`config.mk`:
```
export PLATFORM = ihp-sg13g2
export DESIGN_NAME = sample_strobe_tx
export DESIGN_NICKNAME = d
export VERILOG_FILES = /design/src/rtl/moving_avg_pkg.sv /design/src/rtl/sample_fifo.sv /design/src/rtl/sample_strobe_tx.sv
export SDC_FILE = /design/constraint.sdc
export NUM_CORES = 1
export LEC_CHECK = 0
export BUFFER_PORTS_ARGS = -buffer_cell sg13g2_buf_2
export CAP_MARGIN = 40
export CORE_ASPECT_RATIO = 0.9
export CORE_MARGIN = 25
export CORE_UTILIZATION = 61
export CTS_CLUSTER_SIZE = 5
export DETAILED_ROUTE_END_ITERATION = 7
export GPL_ROUTABILITY_DRIVEN = 0
export HOLD_SLACK_MARGIN = 0.1
export PLACE_DENSITY = 0.9
export SLEW_MARGIN = 20
export SYNTH_ARGS = -nofsm -noshare
export SYNTH_HDL_FRONTEND = slang
export SYNTH_SLANG_ARGS = --single-unit
export TNS_END_PERCENT = 5
```
`constraint.sdc`:
```
create_clock -name clk -period 2.9 [get_ports clk]
set_clock_uncertainty 0.1 [all_clocks]
set_input_delay 0.58 -clock clk [delete_from_list [all_inputs] [get_ports clk]]
set_output_delay 0.58 -clock clk [all_outputs]
set_load 0.05 [all_outputs]
```
`src/rtl/moving_avg_pkg.sv`:
```
// Shared types and default sizing for the moving-average sample path.
package moving_avg_pkg;

   localparam int unsigned SAMPLE_W = 8;
   localparam int unsigned TX_DEPTH = 4;
   localparam int unsigned TX_GAP   = 1;

   typedef enum logic [1:0] {
      IDLE = 2'd0,
      STB  = 2'd1,
      GAP  = 2'd2
   } tx_state_t;

endpackage

```
`src/rtl/sample_fifo.sv`:
```
// Single-clock FIFO with occupancy count; push is refused when full even if a pop coincides.
module sample_fifo
   import moving_avg_pkg::*;
#(
   parameter int unsigned DATA_W = SAMPLE_W,
   parameter int unsigned DEPTH  = TX_DEPTH
) (
   input  logic                       clk,
   input  logic                       rst,
   input  logic                       push,
   input  logic [DATA_W-1:0]          wr_data,
   input  logic                       pop,
   output logic [DATA_W-1:0]          rd_data,
   output logic [$clog2(DEPTH+1)-1:0] level,
   output logic                       full,
   output logic                       empty
);

   localparam int unsigned PTR_W = $clog2(DEPTH);
   localparam int unsigned LVL_W = $clog2(DEPTH+1);

   logic [DATA_W-1:0] mem [DEPTH];
   logic [PTR_W-1:0]  wr_ptr;
   logic [PTR_W-1:0]  rd_ptr;
   logic              push_en;
   logic              pop_en;

   assign full    = (level == LVL_W'(DEPTH));
   assign empty   = (level == '0);
   assign push_en = push && !full;
   assign pop_en  = pop && !empty;
   assign rd_data = mem[rd_ptr];

   // Storage carries no reset; occupancy and pointers define what is valid.
   always_ff @(posedge clk) begin
      if (push_en) begin
         mem[wr_ptr] <= wr_data;
      end
   end

   always_ff @(posedge clk or posedge rst) begin
      if (rst) begin
         wr_ptr <= '0;
         rd_ptr <= '0;
         level  <= '0;
      end else begin
         if (push_en) begin
            wr_ptr <= wr_ptr + PTR_W'(1);
         end
         if (pop_en) begin
            rd_ptr <= rd_ptr + PTR_W'(1);
         end
         case ({push_en, pop_en})
            2'b10:   level <= level + LVL_W'(1);
            2'b01:   level <= level - LVL_W'(1);
            default: level <= level;
         endcase
      end
   end

endmodule

```
`src/rtl/sample_strobe_tx.sv`:
```
// Replays buffered samples as single-cycle strobes with a programmable low gap between them.
module sample_strobe_tx #(
   parameter int unsigned DATA_W = moving_avg_pkg::SAMPLE_W,
   parameter int unsigned DEPTH  = moving_avg_pkg::TX_DEPTH,
   parameter int unsigned GAP    = moving_avg_pkg::TX_GAP
) (
   input  logic                       clk,
   input  logic                       rst,
   input  logic                       ena,
   input  logic [DATA_W-1:0]          in_data,
   input  logic                       in_valid,
   output logic                       in_ready,
   output logic [DATA_W-1:0]          stb_data,
   output logic                       stb,
   output logic                       busy,
   output logic [$clog2(DEPTH+1)-1:0] level
);
   import moving_avg_pkg::*;

   localparam int unsigned GAP_W = (GAP > 1) ? $clog2(GAP) : 1;

   tx_state_t         state;
   logic [GAP_W-1:0]  gap_cnt;
   logic [DATA_W-1:0] head;
   logic              full;
   logic              empty;
   logic              launch;

   sample_fifo #(
      .DATA_W (DATA_W),
      .DEPTH  (DEPTH)
   ) u_fifo (
      .clk     (clk),
      .rst     (rst),
      .push    (in_valid),
      .wr_data (in_data),
      .pop     (launch),
      .rd_data (head),
      .level   (level),
      .full    (full),
      .empty   (empty)
   );

   // A new strobe may start from IDLE or at the end of the final gap cycle.
   assign launch = ena && !empty &&
                   ((state == IDLE) ||
                    ((state == moving_avg_pkg::GAP) && (gap_cnt == '0)));

   assign in_ready = !full;
   assign busy     = (state != IDLE) || !empty;

   always_ff @(posedge clk or posedge rst) begin
      if (rst) begin
         state    <= IDLE;
         gap_cnt  <= '0;
         stb      <= 1'b0;
         stb_data <= '0;
      end else begin
         case (state)
            IDLE: begin
               if (launch) begin
                  state    <= STB;
                  stb      <= 1'b1;
                  stb_data <= head;
               end
            end
            STB: begin
               state   <= moving_avg_pkg::GAP;
               stb     <= 1'b0;
               gap_cnt <= GAP_W'(GAP - 1);
            end
            moving_avg_pkg::GAP: begin
               if (gap_cnt != '0) begin
                  gap_cnt <= gap_cnt - GAP_W'(1);
               end else if (launch) begin
                  state    <= STB;
                  stb      <= 1'b1;
                  stb_data <= head;
               end else begin
                  state <= IDLE;
               end
            end
            default: begin
               state <= IDLE;
               stb   <= 1'b0;
            end
         endcase
      end
   end

endmodule

```
# After elaboration in Yosys (flattened, before gate mapping)
# Memories as Yosys holds them, arrays and structs flattened.
# Index checks and enable logic that the tools add are counted.
# totals
inputBits	12
latchBits	0
mem_bits_rw	32
n_memories	1
reg_bits	19
mem_bits_ro	0
word_cells	53
# op_classes
n_mux	15
reduce_logical	17
n_shift	0
div	0
bitwise_logic	1
magnitude_cmp	0
add_sub_neg	5
mul	0
n_eq_ne	7
# mem_list
name	words	width	rd	rd_ports_with_merged_regs	write_ports	line_no	text
u_fifo.mem	4	8	1	0	1	sample_fifo.sv:22	logic [DATA_W-1:0] mem [DEPTH];
# ops
cell	count
$mux W8	2
$pmux W8 S2	1
$reduce_bool A2 Y1	4
$mux W1	6
$pmux W2 S3	1
$pmux W3 S2	1
$logic_and A1 B1 Y1	5
$add A2 B1 Y2 const B	2
$eq A2 B1 Y1 const B	2
$eq A2 B2 Y1 const B	2
$mux W2	2
$pmux W1 S2	2
$reduce_and A2 Y1	2
$add A3 B1 Y3 const B	1
$eq A3 B3 Y1 const B	1
$logic_not A3 Y1	1
$sub A3 B1 Y3 const B	1
$logic_not A1 Y1	2
$logic_not A2 Y1	1
$logic_or A1 B1 Y1	2
$ne A2 B1 Y1 const B	1
$ne A2 B2 Y1 const B	1
$not A1 Y1	1
$sub A1 B1 Y1 const B	1

# Longest topological paths before layout
# Gate-level depths: netlist of run 1.
# depth
depth_word	7
ltp_mapped	5

# Cells and area by module
# From an unflattened synthesis of run 1, not the netlist that was laid out.
# unflattened
hier_cells	153
area_unflattened_um2	4082.4
# modules_own_cells
mod	n_inst	seq_area_each_um2	cells_each	area_per_inst_um2
sample_fifo	1	1910.6	123	3293.1
sample_strobe_tx	1	538.9	30	789.3

# Least setup slack after synthesis of run 1
# Ideal clock, no wire load.
# synth_timing
path_kind	flip-flop to output port
start	reg u_fifo.level[2]
end	out busy
t_required_ps	2220
slack_ps	1410
path_stages_with_launch	3
arrival_time_ps	810
cell_sequence	dfrbpq_1 or3_2 or3_1
# synth_between
elab_chain_len	3
# synth_rtl
item	line_no	text
start, declared	sample_fifo.sv:14	output logic [$clog2(DEPTH+1)-1:0] level,
start signal, assigned	sample_fifo.sv:54	2'b10: level <= level + LVL_W'(1);
start signal, assigned	sample_fifo.sv:55	2'b01: level <= level - LVL_W'(1);
start signal, assigned	sample_fifo.sv:56	default: level <= level;
$logic_not A3 Y1	sample_fifo.sv:29	assign empty = (level == '0);
$logic_not A1 Y1	sample_strobe_tx.sv:50	assign busy = (state != IDLE) || !empty;
$logic_or A1 B1 Y1	sample_strobe_tx.sv:50	
end, declared	sample_strobe_tx.sv:15	output logic busy,
# No other way between the ends.

# Worst setup path in the final report of run 1
# Same ends and word-level chain as after synthesis.

==> reports/metrics.csv, run 1 <==
stage;metric;value;unit
status;status;completed;
layout;fin_cells;214;
critical_path;endpoint_kind;output port;
routing;num_vias;1293;
place;dp_slack;1.05;ns
yosys;ys_warn_count;1;
yosys;ys.flop_type;dfrbpq_1;
yosys;synth_seq_area_share;0.616;
timing;finalSetupTns;0;ns
yosys;synth-seq-cells;50;
power_and_ir_drop;p_total;0.00266;W
routing;drc;0;
global_route;grt_max_degree;9;
clock_tree;cts_tree;built;
yosys;ys_top_cells_by_area;dfrbpq_1, mux2_1, mux4_1;
layout;syn_to_final_growth;14.3;%
critical_path;start_kind;flop;
timing;fanout_violations;0;
timing;fin_crit_sh;0.578;
die;die-area;17100;um2
clock_tree;clkSinkCount;50;
layout;nNetsFinal;222;
critical_path;critPathMaxFanout;8;
power_and_ir_drop;ir_worst_vdd;4.06;mV
job;cap_violations;0;
critical_path;worstReg2RegEnd;u_fifo.mem[1][3]$_DFFE_PP_;
critical_path;crit_path_end;busy;
layout;n_antenna_cell;0;
timing;slew_viol_final;0;
clock_tree;cts_hold_buf;0;
yosys;ys_top_cells_by_count;dfrbpq_1, mux2_1, mux4_1, nand2_1;
yosys;yosysTopAreaCell;dfrbpq_1;
global_route;grt-ovfl-total;0;
place;hpwl;4970;um
yosys;ys_types;29;
routing;viasPerCell;6.04;
global_route;antenna_found_initial;0;
routing;ant_nets;0;
clock_tree;numCtsBuffers;9;
global_route;track_usage;0.0549;
routing;drtIter0Drc;83;
timing;hold_viol;0;
global_route;grt_pass1_wl;9900;um
clock_tree;clock_path_buffers;2;
die;die_w;135;um
hold_path;holdCritPathClass;reg -> reg;
yosys;synthCells;144;
hold_path;holdCritStartpoint;state[1]$_DFFE_PP0P_;
die;dieHeight;127;um
routing;first_pass_iters;4;
clock_tree;clk_latency;0.23;ns
critical_path;cp.required;2.22;ns
timing;setup_viol;0;
clock_tree;cts_resized;0;
critical_path;r2r_start;u_fifo.level[1]$_DFFE_PP0P_;
yosys;syn_avg_cell_area;27.6;um2
power_and_ir_drop;power_density;585;nW/um2
die;initial_utilization;0.655;
die;ios;26;
critical_path;crit_arrival;0.99;ns
critical_path;r2r_slack;1.42;ns
clock_tree;cts_setup_buffers;0;
global_route;grt_pass1_vias;1346;
clock_tree;cts_max_level;3;
timing;fin_crit;1.67;ns
timing;fmax;0.597;GHz
timing;rsz0062_at_grt;false;
power_and_ir_drop;power.leakage;126;nW
die;row_count;19;
yosys;synth.most_common_cell;dfrbpq_1;
place;portBuffers;25;
yosys;netlist_area;3980;um2
timing;maxSlewHeadroom;0.789;
yosys;yosysTopAreaCellShare;0.616;
timing;worst_pin_slew;0.530;ns
die;design.core.area;6070;um2
clock_tree;clk_pin_slew_worst_paths;0.05;ns
critical_path;worstSetupStartpoint;u_fifo.level[2]$_DFFE_PP0P_;
place;dp_cells;199;
timing;setup_slack;1.23;ns
routing;drt_wl_total;6370;um
critical_path;critical_path_class;reg -> out;
critical_path;r2r.worst_path.cells;4;
die;nWellTaps;0;
clock_tree;root_buffer;buf_4;
routing;drt-wirelength-per-cell;29.8;um
layout;final_layout_size_suffix_gt1_frac;0.192;
==> state kept, by name (all words and copies together) (netlist names) <==
name           flops
state              2
stb                1
u_fifo.rd_ptr      2
stb_data           8
u_fifo.wr_ptr      2
u_fifo.mem        32
u_fifo.level       3
==> layout make-up <==
cell class	instances	area, um2
clock buffers	9	131
clock inverters	6	32.7
fillers	237	1520
inverters	3	16.3
multi-input cells	84	1420
flip-flops and latches	50	2450
tie cells	32	232
repair buffers	30	263
==> logic make-up after synthesis <==
logic type / Yosys count / synth area share
other cells: 1 / 0.00183
mux: 49 / 0.264
simple gates: 23 / 0.0571
compound gates: 7 / 0.0173
xor+xnor: 5 / 0.0183
flops: 50 / 0.616
buf+inv: 9 / 0.0251
==> per-layer routing <==
metal   up-vias  global-route usage  routed length (um)
Metal1      667                   -                   -
Metal3       35              0.0751                2500
Metal2      591               0.152                3660
Metal5        -                   0                   0
Metal4        0             0.00162                 207
==> worst min-delay path by stage <==
stage | depth (start not counted) | to | slack, ns
global route | 1 | state[1]$_DFFE_PP0P_ | 0.18
global placement | 1 | state[1]$_DFFE_PP0P_ | 0.14
detailed placement | 1 | state[1]$_DFFE_PP0P_ | 0.15
CTS | 1 | state[1]$_DFFE_PP0P_ | 0.16
finish | 1 | state[1]$_DFFE_PP0P_ | 0.16
floorplan | 1 | state[1]$_DFFE_PP0P_ | 0.13
==> cell usage in the layout, fill, tap and decap left out, types with 2 or more instances in the layout <==
master / n
xnor2_1: 3
buf_4: 9
nor2b_1: 2
tiehi: 32
o21ai_1: 2
nand3b_1: 2
buf_1: 5
inv_1: 9
nand2_1: 5
mux2_1: 40
mux4_1: 8
buf_2: 25
xor2_1: 2
dfrbpq_1: 50
a21oi_1: 4
nor2_1: 4
==> power by group <==
part	switching, W	total (W)	internal (W)
logic	0.000379	0.000827	0.000448
clock network	0.000152	0.000272	0.000121
registers	0.000149	0.00156	0.00141
total	0.000679	0.00266	0.00198
==> through the flow <==
step                 util  hold WS, ns  cell area, um2
floorplan               -        0.125            4200
global placement    0.722        0.135            4380
detailed placement  0.722        0.147            4380
CTS                 0.749        0.159            4540
global route        0.749        0.176            4540
finish              0.749        0.157            4540
==> critical path, cell delays in order (launching register included) <==
cell	delay [ns]
dfrbpq_1	0.25
or3_2	0.24
or3_1	0.14
buf_2	0.14
Power figures use the tool's default switching activity.
==> run 2: changes to the inputs <==
--- a/config.mk
+++ b/config.mk
@@ -5,16 +5,17 @@
 export SDC_FILE = /design/constraint.sdc
 export NUM_CORES = 1
 export LEC_CHECK = 0
+export ABC_AREA = 1
 export BUFFER_PORTS_ARGS = -buffer_cell sg13g2_buf_2
 export CAP_MARGIN = 40
 export CORE_ASPECT_RATIO = 0.9
 export CORE_MARGIN = 25
-export CORE_UTILIZATION = 61
+export CORE_UTILIZATION = 57
 export CTS_CLUSTER_SIZE = 5
 export DETAILED_ROUTE_END_ITERATION = 7
 export GPL_ROUTABILITY_DRIVEN = 0
 export HOLD_SLACK_MARGIN = 0.1
-export PLACE_DENSITY = 0.9
+export PLACE_DENSITY = 0.85
 export SLEW_MARGIN = 20
 export SYNTH_ARGS = -nofsm -noshare
 export SYNTH_HDL_FRONTEND = slang
==> constraint.sdc (replaced) <==
create_clock -name clk -period 1.7 [get_ports clk]
set_clock_uncertainty 0.1 [all_clocks]
set_input_delay 0.34 -clock clk [delete_from_list [all_inputs] [get_ports clk]]
set_output_delay 0.34 -clock clk [all_outputs]
set_load 0.05 [all_outputs]
==> run 2 against run 1 <==
Register-to-register slack worse by 1.0 ns; critical endpoint unchanged; count of clock-buffer cells in the layout unchanged; area after synthesis up 4.6%; global-route usage down 0.65 points; utilization down 8.7 points; worst setup slack worse by 0.88 ns; final cell count up 45%; sequential cell count unchanged; first-iteration DRC count down 37%; sequential share of layout area down 1.7 points; routed wire length down 4.3%.
==> reports/metrics.csv, run 2 <==
stage;metric;value;unit;change
yosys;ys_types;21;;-28%
layout;layout_common_cells;o21ai_1, dfrbpq_1, nand2_1;;
timing;finalSetupTns;0;ns;unchanged
yosys;syn_avg_cell_area;17.8;um2;-36%
layout;top_register;u_fifo.mem;;
global_route;grt_pass1_vias;1725;;+28%
timing;setup_viol;0;;unchanged
die;die_w;140;um;+3.6%
die;initial_utilization;0.587;;-0.0687
critical_path;endpoint_kind;output port;;
clock_tree;cts_tree;built;;
routing;drtIter0Drc;52;;-37%
clock_tree;cts_hold_buf;0;;unchanged
status;status;completed;;
timing;maxSlewHeadroom;0.876;;+0.0877
yosys;synth_seq_area_share;0.589;;-0.0269
place;hpwl;4840;um;-2.5%
clock_tree;clk_latency;0.23;ns;about the same
routing;drt_wl_total;6090;um;-4.3%
critical_path;critPathMaxFanout;4;;-4
layout;largestRegisters;u_fifo.mem x32, stb_data x8, u_fifo.level x3;;
yosys;synth.most_common_cell;o21ai_1;;
power_and_ir_drop;p_total;0.00430;W;+62%
yosys;yosysTopAreaCellShare;0.589;;-0.0269
timing;fmax;0.740;GHz;
hold_path;holdCritPathClass;reg -> reg;;
yosys;ys.flop_type;dfrbpq_1;;
die;row_count;21;;+2
clock_tree;cts_resized;0;;unchanged
routing;drt-wirelength-per-cell;19.7;um;-34%
routing;drc;0;;unchanged
global_route;grt_pass1_wl;9860;um;-0.44%
yosys;synth-seq-cells;50;;unchanged
timing;rsz0062_at_grt;false;;
timing;fanout_violations;0;;unchanged
routing;ant_nets;0;;unchanged
layout;final_common_cell;o21ai_1;;
power_and_ir_drop;power_density;917;nW/um2;+57%
clock_tree;cts_max_level;3;;unchanged
layout;n_antenna_cell;0;;unchanged
die;dieHeight;131;um;+3.5%
die;nWellTaps;0;;unchanged
yosys;ys_top_cells_by_count;o21ai_1, dfrbpq_1, nand2_1, inv_1, nor2_1;;
die;die-area;18300;um2;+7.3%
global_route;track_usage;0.0483;;-0.00655
clock_tree;clock_path_buffers;2;;unchanged
yosys;ys_warn_count;1;;unchanged
timing;fin_crit;1.35;ns;
critical_path;crit_arrival;0.91;ns;-0.08 ns
timing;fin_crit_sh;0.794;;
place;portBuffers;25;;unchanged
clock_tree;clk_pin_slew_worst_paths;0.05;ns;about the same
place;dpl_cell_area;4530;um2;+3.4%
critical_path;cp.required;1.26;ns;-0.96 ns
power_and_ir_drop;ir_worst_vdd;5.79;mV;+43%
routing;viasPerCell;5.22;;-14%
critical_path;start_kind;flop;;
yosys;synthCells;234;;+63%
layout;nNetsFinal;318;;+43%
routing;num_vias;1617;;+25%
layout;fin_area;4690;um2;+3.2%
critical_path;critical_path_class;reg -> out;;
layout;syn_to_final_growth;12.8;%;
die;ios;26;;unchanged
clock_tree;numCtsBuffers;9;;unchanged
die;design.core.area;7090;um2;+17%
job;cap_violations;0;;unchanged
power_and_ir_drop;power.leakage;174;nW;+38%
clock_tree;root_buffer;buf_4;;
global_route;antenna_found_initial;0;;unchanged
yosys;netlist_area;4160;um2;+4.6%
global_route;grt_max_degree;9;;unchanged
yosys;yosysTopAreaCell;dfrbpq_1;;
routing;first_pass_iters;4;;unchanged
global_route;grt-ovfl-total;0;;unchanged
timing;worst_pin_slew;0.310;ns;-0.220 ns
timing;hold_viol;0;;unchanged
timing;slew_viol_final;0;;unchanged
layout;fin_util;0.662;;-0.0870
clock_tree;clkSinkCount;50;;unchanged
layout;largest_reg_flops;32;;unchanged
clock_tree;cts_setup_buffers;0;;unchanged
yosys;ys_top_cells_by_area;dfrbpq_1, o21ai_1, nand2_1;;
layout;final_layout_size_suffix_gt1_frac;0.139;;-0.0529
-- run 2: cell types whose count changed after synthesis, sizes merged, moves of 3 or more --
cell	change
a21oi	+3
inv	+23
nand2	+37
nand3	+6
mux4	-8
mux2	-33
o21ai	+56
nor2	+7
buf	+7
-- run 2: cell families (layout without fill, tap and decap cells) --
| logic type | count (synthesis) | count (layout) | synth area share |
|---|---|---|---|
| AO/OA/AOI/OAI | 67 | 67 | 0.147 |
| multiplexers | 8 | 8 | 0.0349 |
| AND/OR/NAND/NOR | 64 | 64 | 0.121 |
| other | 1 | 32 | 0.00175 |
| flip-flops | 50 | 50 | 0.589 |
| XOR/XNOR | 5 | 5 | 0.0175 |
| buffers and inverters | 39 | 84 | 0.0886 |
-- run 2: area by class of cell --
cell class | count | area (um2)
multi-input cells | 144 | 1330
flip-flops and latches | 50 | 2450
inverters | 26 | 154
repair buffers | 43 | 359
clock buffers | 9 | 131
tie cells | 32 | 232
clock inverters | 6 | 32.7
fillers | 356 | 2400
-- run 2: worst max-delay path, cell delays in order, from the launching register on --
cell	delay (ns)
dfrbpq_1	0.21
nor2_2	0.11
nand2_1	0.08
or3_1	0.14
buf_2	0.14
-- run 2: path summary, 6_finish.rpt --
check | startpoint | end | slack (ns) | cells past startpoint
max | u_fifo.level[1]$_DFFE_PP0P_ | busy | 0.35 | 4
min | state[1]$_DFFE_PP0P_ | state[1]$_DFFE_PP0P_ | 0.15 | 1
max reg2reg | u_fifo.level[0]$_DFFE_PP0P_ | stb_data[2]$_DFFE_PP0P_ | 0.41 | 6
min reg2reg | state[1]$_DFFE_PP0P_ | state[1]$_DFFE_PP0P_ | 0.15 | 1
max in group asynchronous | rst | u_fifo.level[2]$_DFFE_PP0P_ | 0.97 | 3
min in group asynchronous | rst | stb_data[6]$_DFFE_PP0P_ | 0.30 | 2
-- run 2: report_power, final --
part	internal [W]	switching (W)
Clock	0.000206	0.000249
Sequential	0.00234	0.000192
Combinational	0.000463	0.000849
-- run 2: stage by stage --
step | hold slack, ns | std cells | worst slack (ns)
global placement | 0.141 | 295 | 0.384
global route | 0.169 | 310 | 0.275
detailed placement | 0.144 | 295 | 0.341
finish | 0.153 | 310 | 0.349
CTS | 0.158 | 310 | 0.329
floorplan | 0.130 | 265 | 0.413
-- run 2: per-layer routing --
layer / GRT usage / wire, um
Metal2: 0.109 / 2930
Metal5: 0 / 0
Metal3: 0.0862 / 3110
Metal4: 0.000249 / 52
==> run 3: changes to the inputs <==
--- a/config.mk
+++ b/config.mk
@@ -10,12 +10,12 @@
 export CAP_MARGIN = 40
 export CORE_ASPECT_RATIO = 0.9
 export CORE_MARGIN = 25
-export CORE_UTILIZATION = 57
+export CORE_UTILIZATION = 52
 export CTS_CLUSTER_SIZE = 5
 export DETAILED_ROUTE_END_ITERATION = 7
 export GPL_ROUTABILITY_DRIVEN = 0
 export HOLD_SLACK_MARGIN = 0.1
-export PLACE_DENSITY = 0.85
+export PLACE_DENSITY = 0.81
 export SLEW_MARGIN = 20
 export SYNTH_ARGS = -nofsm -noshare
 export SYNTH_HDL_FRONTEND = slang
==> constraint.sdc (replaced) <==
create_clock -name clk -period 1.2 [get_ports clk]
set_clock_uncertainty 0.1 [all_clocks]
set_input_delay 0.24 -clock clk [delete_from_list [all_inputs] [get_ports clk]]
set_output_delay 0.24 -clock clk [all_outputs]
set_load 0.05 [all_outputs]
==> run 3 against run 2 <==
The flow now finishes with violations (negative setup slack); hold slack lost 0.023 ns; worst setup slack lost 0.35 ns; clock power grew 46%; critical path depth is the same; largest cell class unchanged; critical path type unchanged; sequential cell count is the same; register-to-register slack lost 0.33 ns; count of clock-buffer cells in the layout grew 1; sequential power grew 43%.
==> reports/metrics.csv, run 3 (synthesized netlist as in run 2, its figures left out) <==
stage;metric;value;unit;change
timing;setup_viol;1;;+1
routing;ant_nets;0;;unchanged
routing;first_pass_iters;4;;unchanged
layout;largestRegisters;u_fifo.mem x32, stb_data x8, u_fifo.level x3;;
power_and_ir_drop;power_density;1290;nW/um2;+41%
timing;fanout_violations;0;;unchanged
clock_tree;clk_latency;0.23;ns;about the same
layout;top_register;u_fifo.mem;;
timing;hold_viol;0;;unchanged
status;failed_checks;negative setup slack;;
timing;worst_pin_slew;0.232;ns;-0.0784 ns
layout;final_common_cell;o21ai_1;;
timing;slew_viol_final;0;;unchanged
critical_path;r2r.worst_path.cells;7;;+1
global_route;grt_pass1_wl;10300;um;+4.7%
timing;fin_crit_sh;1.00;;
timing;fmax;0.832;GHz;
clock_tree;root_buffer;buf_4;;
die;dieHeight;135;um;+2.9%
clock_tree;cts_max_level;3;;unchanged
clock_tree;clk_pin_slew_worst_paths;0.05;ns;about the same
critical_path;critPathMaxFanout;4;;unchanged
power_and_ir_drop;ir_worst_vdd;11.1;mV;+92%
routing;viasPerCell;5.29;;+1.4%
critical_path;start_kind;flop;;
global_route;track_usage;0.0470;;-0.00136
critical_path;critical_path_class;reg -> out;;
die;design.core.area;7780;um2;+9.8%
clock_tree;clock_path_buffers;2;;unchanged
hold_path;hold_depth;3;;+2
die;initial_utilization;0.534;;-0.0525
critical_path;endpoint_kind;output port;;
critical_path;cp.required;0.86;ns;-0.40 ns
layout;layout_common_cells;o21ai_1, dfrbpq_1, nand2_1;;
clock_tree;cts_tree;built;;
layout;fillers;409;;+15%
die;row_count;22;;+4.8%
global_route;grt-ovfl-total;0;;unchanged
status;status;complete, but fails checks;;
die;die_w;144;um;+3.0%
layout;largest_reg_flops;32;;unchanged
timing;rsz0062_at_grt;true;;
routing;drc;0;;unchanged
die;die-area;19400;um2;+6.0%
die;ios;26;;unchanged
layout;fin_util;0.618;;-0.0436
timing;setup_slack;-0.00136;ns;-0.351 ns
clock_tree;clkSinkCount;50;;unchanged
die;nWellTaps;0;;unchanged
critical_path;crit_arrival;0.86;ns;-0.05 ns
clock_tree;numCtsBuffers;9;;unchanged
place;hpwl;5050;um;+4.3%
layout;nNetsFinal;323;;+1.6%
global_route;grt_pass1_vias;1776;;+3.0%
layout;syn_to_final_growth;15.8;%;
global_route;grt_max_degree;9;;unchanged
power_and_ir_drop;power.leakage;209;nW;+20%
routing;num_vias;1671;;+3.3%
timing;maxSlewHeadroom;0.908;;+0.0313
place;portBuffers;25;;unchanged
global_route;antenna_found_initial;0;;unchanged
layout;final_layout_size_suffix_gt1_frac;0.187;;+0.0480
job;cap_violations;0;;unchanged
layout;n_antenna_cell;0;;unchanged
timing;finalSetupTns;-0.00136;ns;-0.00136 ns
routing;drt_wl_total;6400;um;+5.0%
timing;fin_crit;1.20;ns;
clock_tree;cts_hold_buf;0;;unchanged
routing;drtIter0Drc;76;;+46%
routing;drt-wirelength-per-cell;20.3;um;+3.0%
hold_path;holdCritPathClass;in -> reg;;
[run 3: cell types whose count changed in the layout (fill, tap and decap cells not counted)]
cell / previous run / this run
dfrbpq_1: 50 / 47
buf_2: 26 / 31
nand2_2: 3 / 4
buf_1: 17 / 11
buf_4: 9 / 15
buf_8: 0 / 1
dfrbpq_2: 0 / 3
nand2_1: 40 / 39
[run 3: timing repair]
item | 4_1_cts | 5_1_grt
gates cloned | 0 | 0
endpoints found under the setup margin | 5 | 38
resized for setup | 3 | 10
endpoints found under the hold margin | 0 | 0
setup buffers | 0 | 1
pin swaps | 0 | 2
[run 3: layout make-up]
type | count | area [um2] | share of cell area
repair buffers | 48 | 464 | 0.0965
inverters | 26 | 154 | 0.0321
tie cells | 32 | 232 | 0.0483
multi-input cells | 144 | 1340 | 0.278
clock inverters | 6 | 32.7 | 0.00679
flip-flops and latches | 50 | 2450 | 0.510
clock buffers | 10 | 138 | 0.0287
[run 3: through the flow]
step	worst slack [ns]	cells	total power (W)	hold slack, ns	area (um2)
2_1_floorplan	-0.00549	265	0.00508	0.130	4390
3_3_place_gp	0.0134	299	0.00547	0.150	4590
3_5_place_dp	-0.0244	299	0.00554	0.157	4590
4_1_cts	-0.0227	315	0.00622	0.125	4770
5_1_grt	-0.0728	316	0.00657	0.117	4810
6_report	-0.00136	316	0.00621	0.130	4810
[run 3: routing by layer]
layer   track usage  vias to the layer above  wire length [um]
Metal5            0                        -                 0
Metal3       0.0842                       20              3170
Metal4     0.000241                        0                82
Metal2        0.106                      724              3140
Metal1            -                      927                 -
[run 3: power by group]
part           switching, W  internal (W)
registers          0.000283       0.00333
logic               0.00120      0.000738
clock network      0.000363      0.000301
[run 3: path summary, 6_finish.rpt]
| path | from | slack, ns | end |
|---|---|---|---|
| hold / removal | in_valid | 0.13 | u_fifo.wr_ptr[0]$_DFFE_PP0P_ |
| max in group asynchronous | rst | 0.46 | u_fifo.level[0]$_DFFE_PP0P_ |
| min in group asynchronous | rst | 0.24 | stb_data[0]$_DFFE_PP0P_ |
| hold reg to reg | state[1]$_DFFE_PP0P_ | 0.17 | state[1]$_DFFE_PP0P_ |
| setup / recovery | u_fifo.level[0]$_DFFE_PP0P_ | -0.001 | busy |
| setup reg to reg | u_fifo.level[0]$_DFFE_PP0P_ | 0.08 | u_fifo.mem[0][1]$_DFFE_PP_ |
[run 3: worst max-delay path, stage by stage (launching register included)]
cell and delay [ns]:
dfrbpq_2 0.21, nor2_2 0.11, nand2_2 0.07, or3_1 0.14, buf_4 0.11
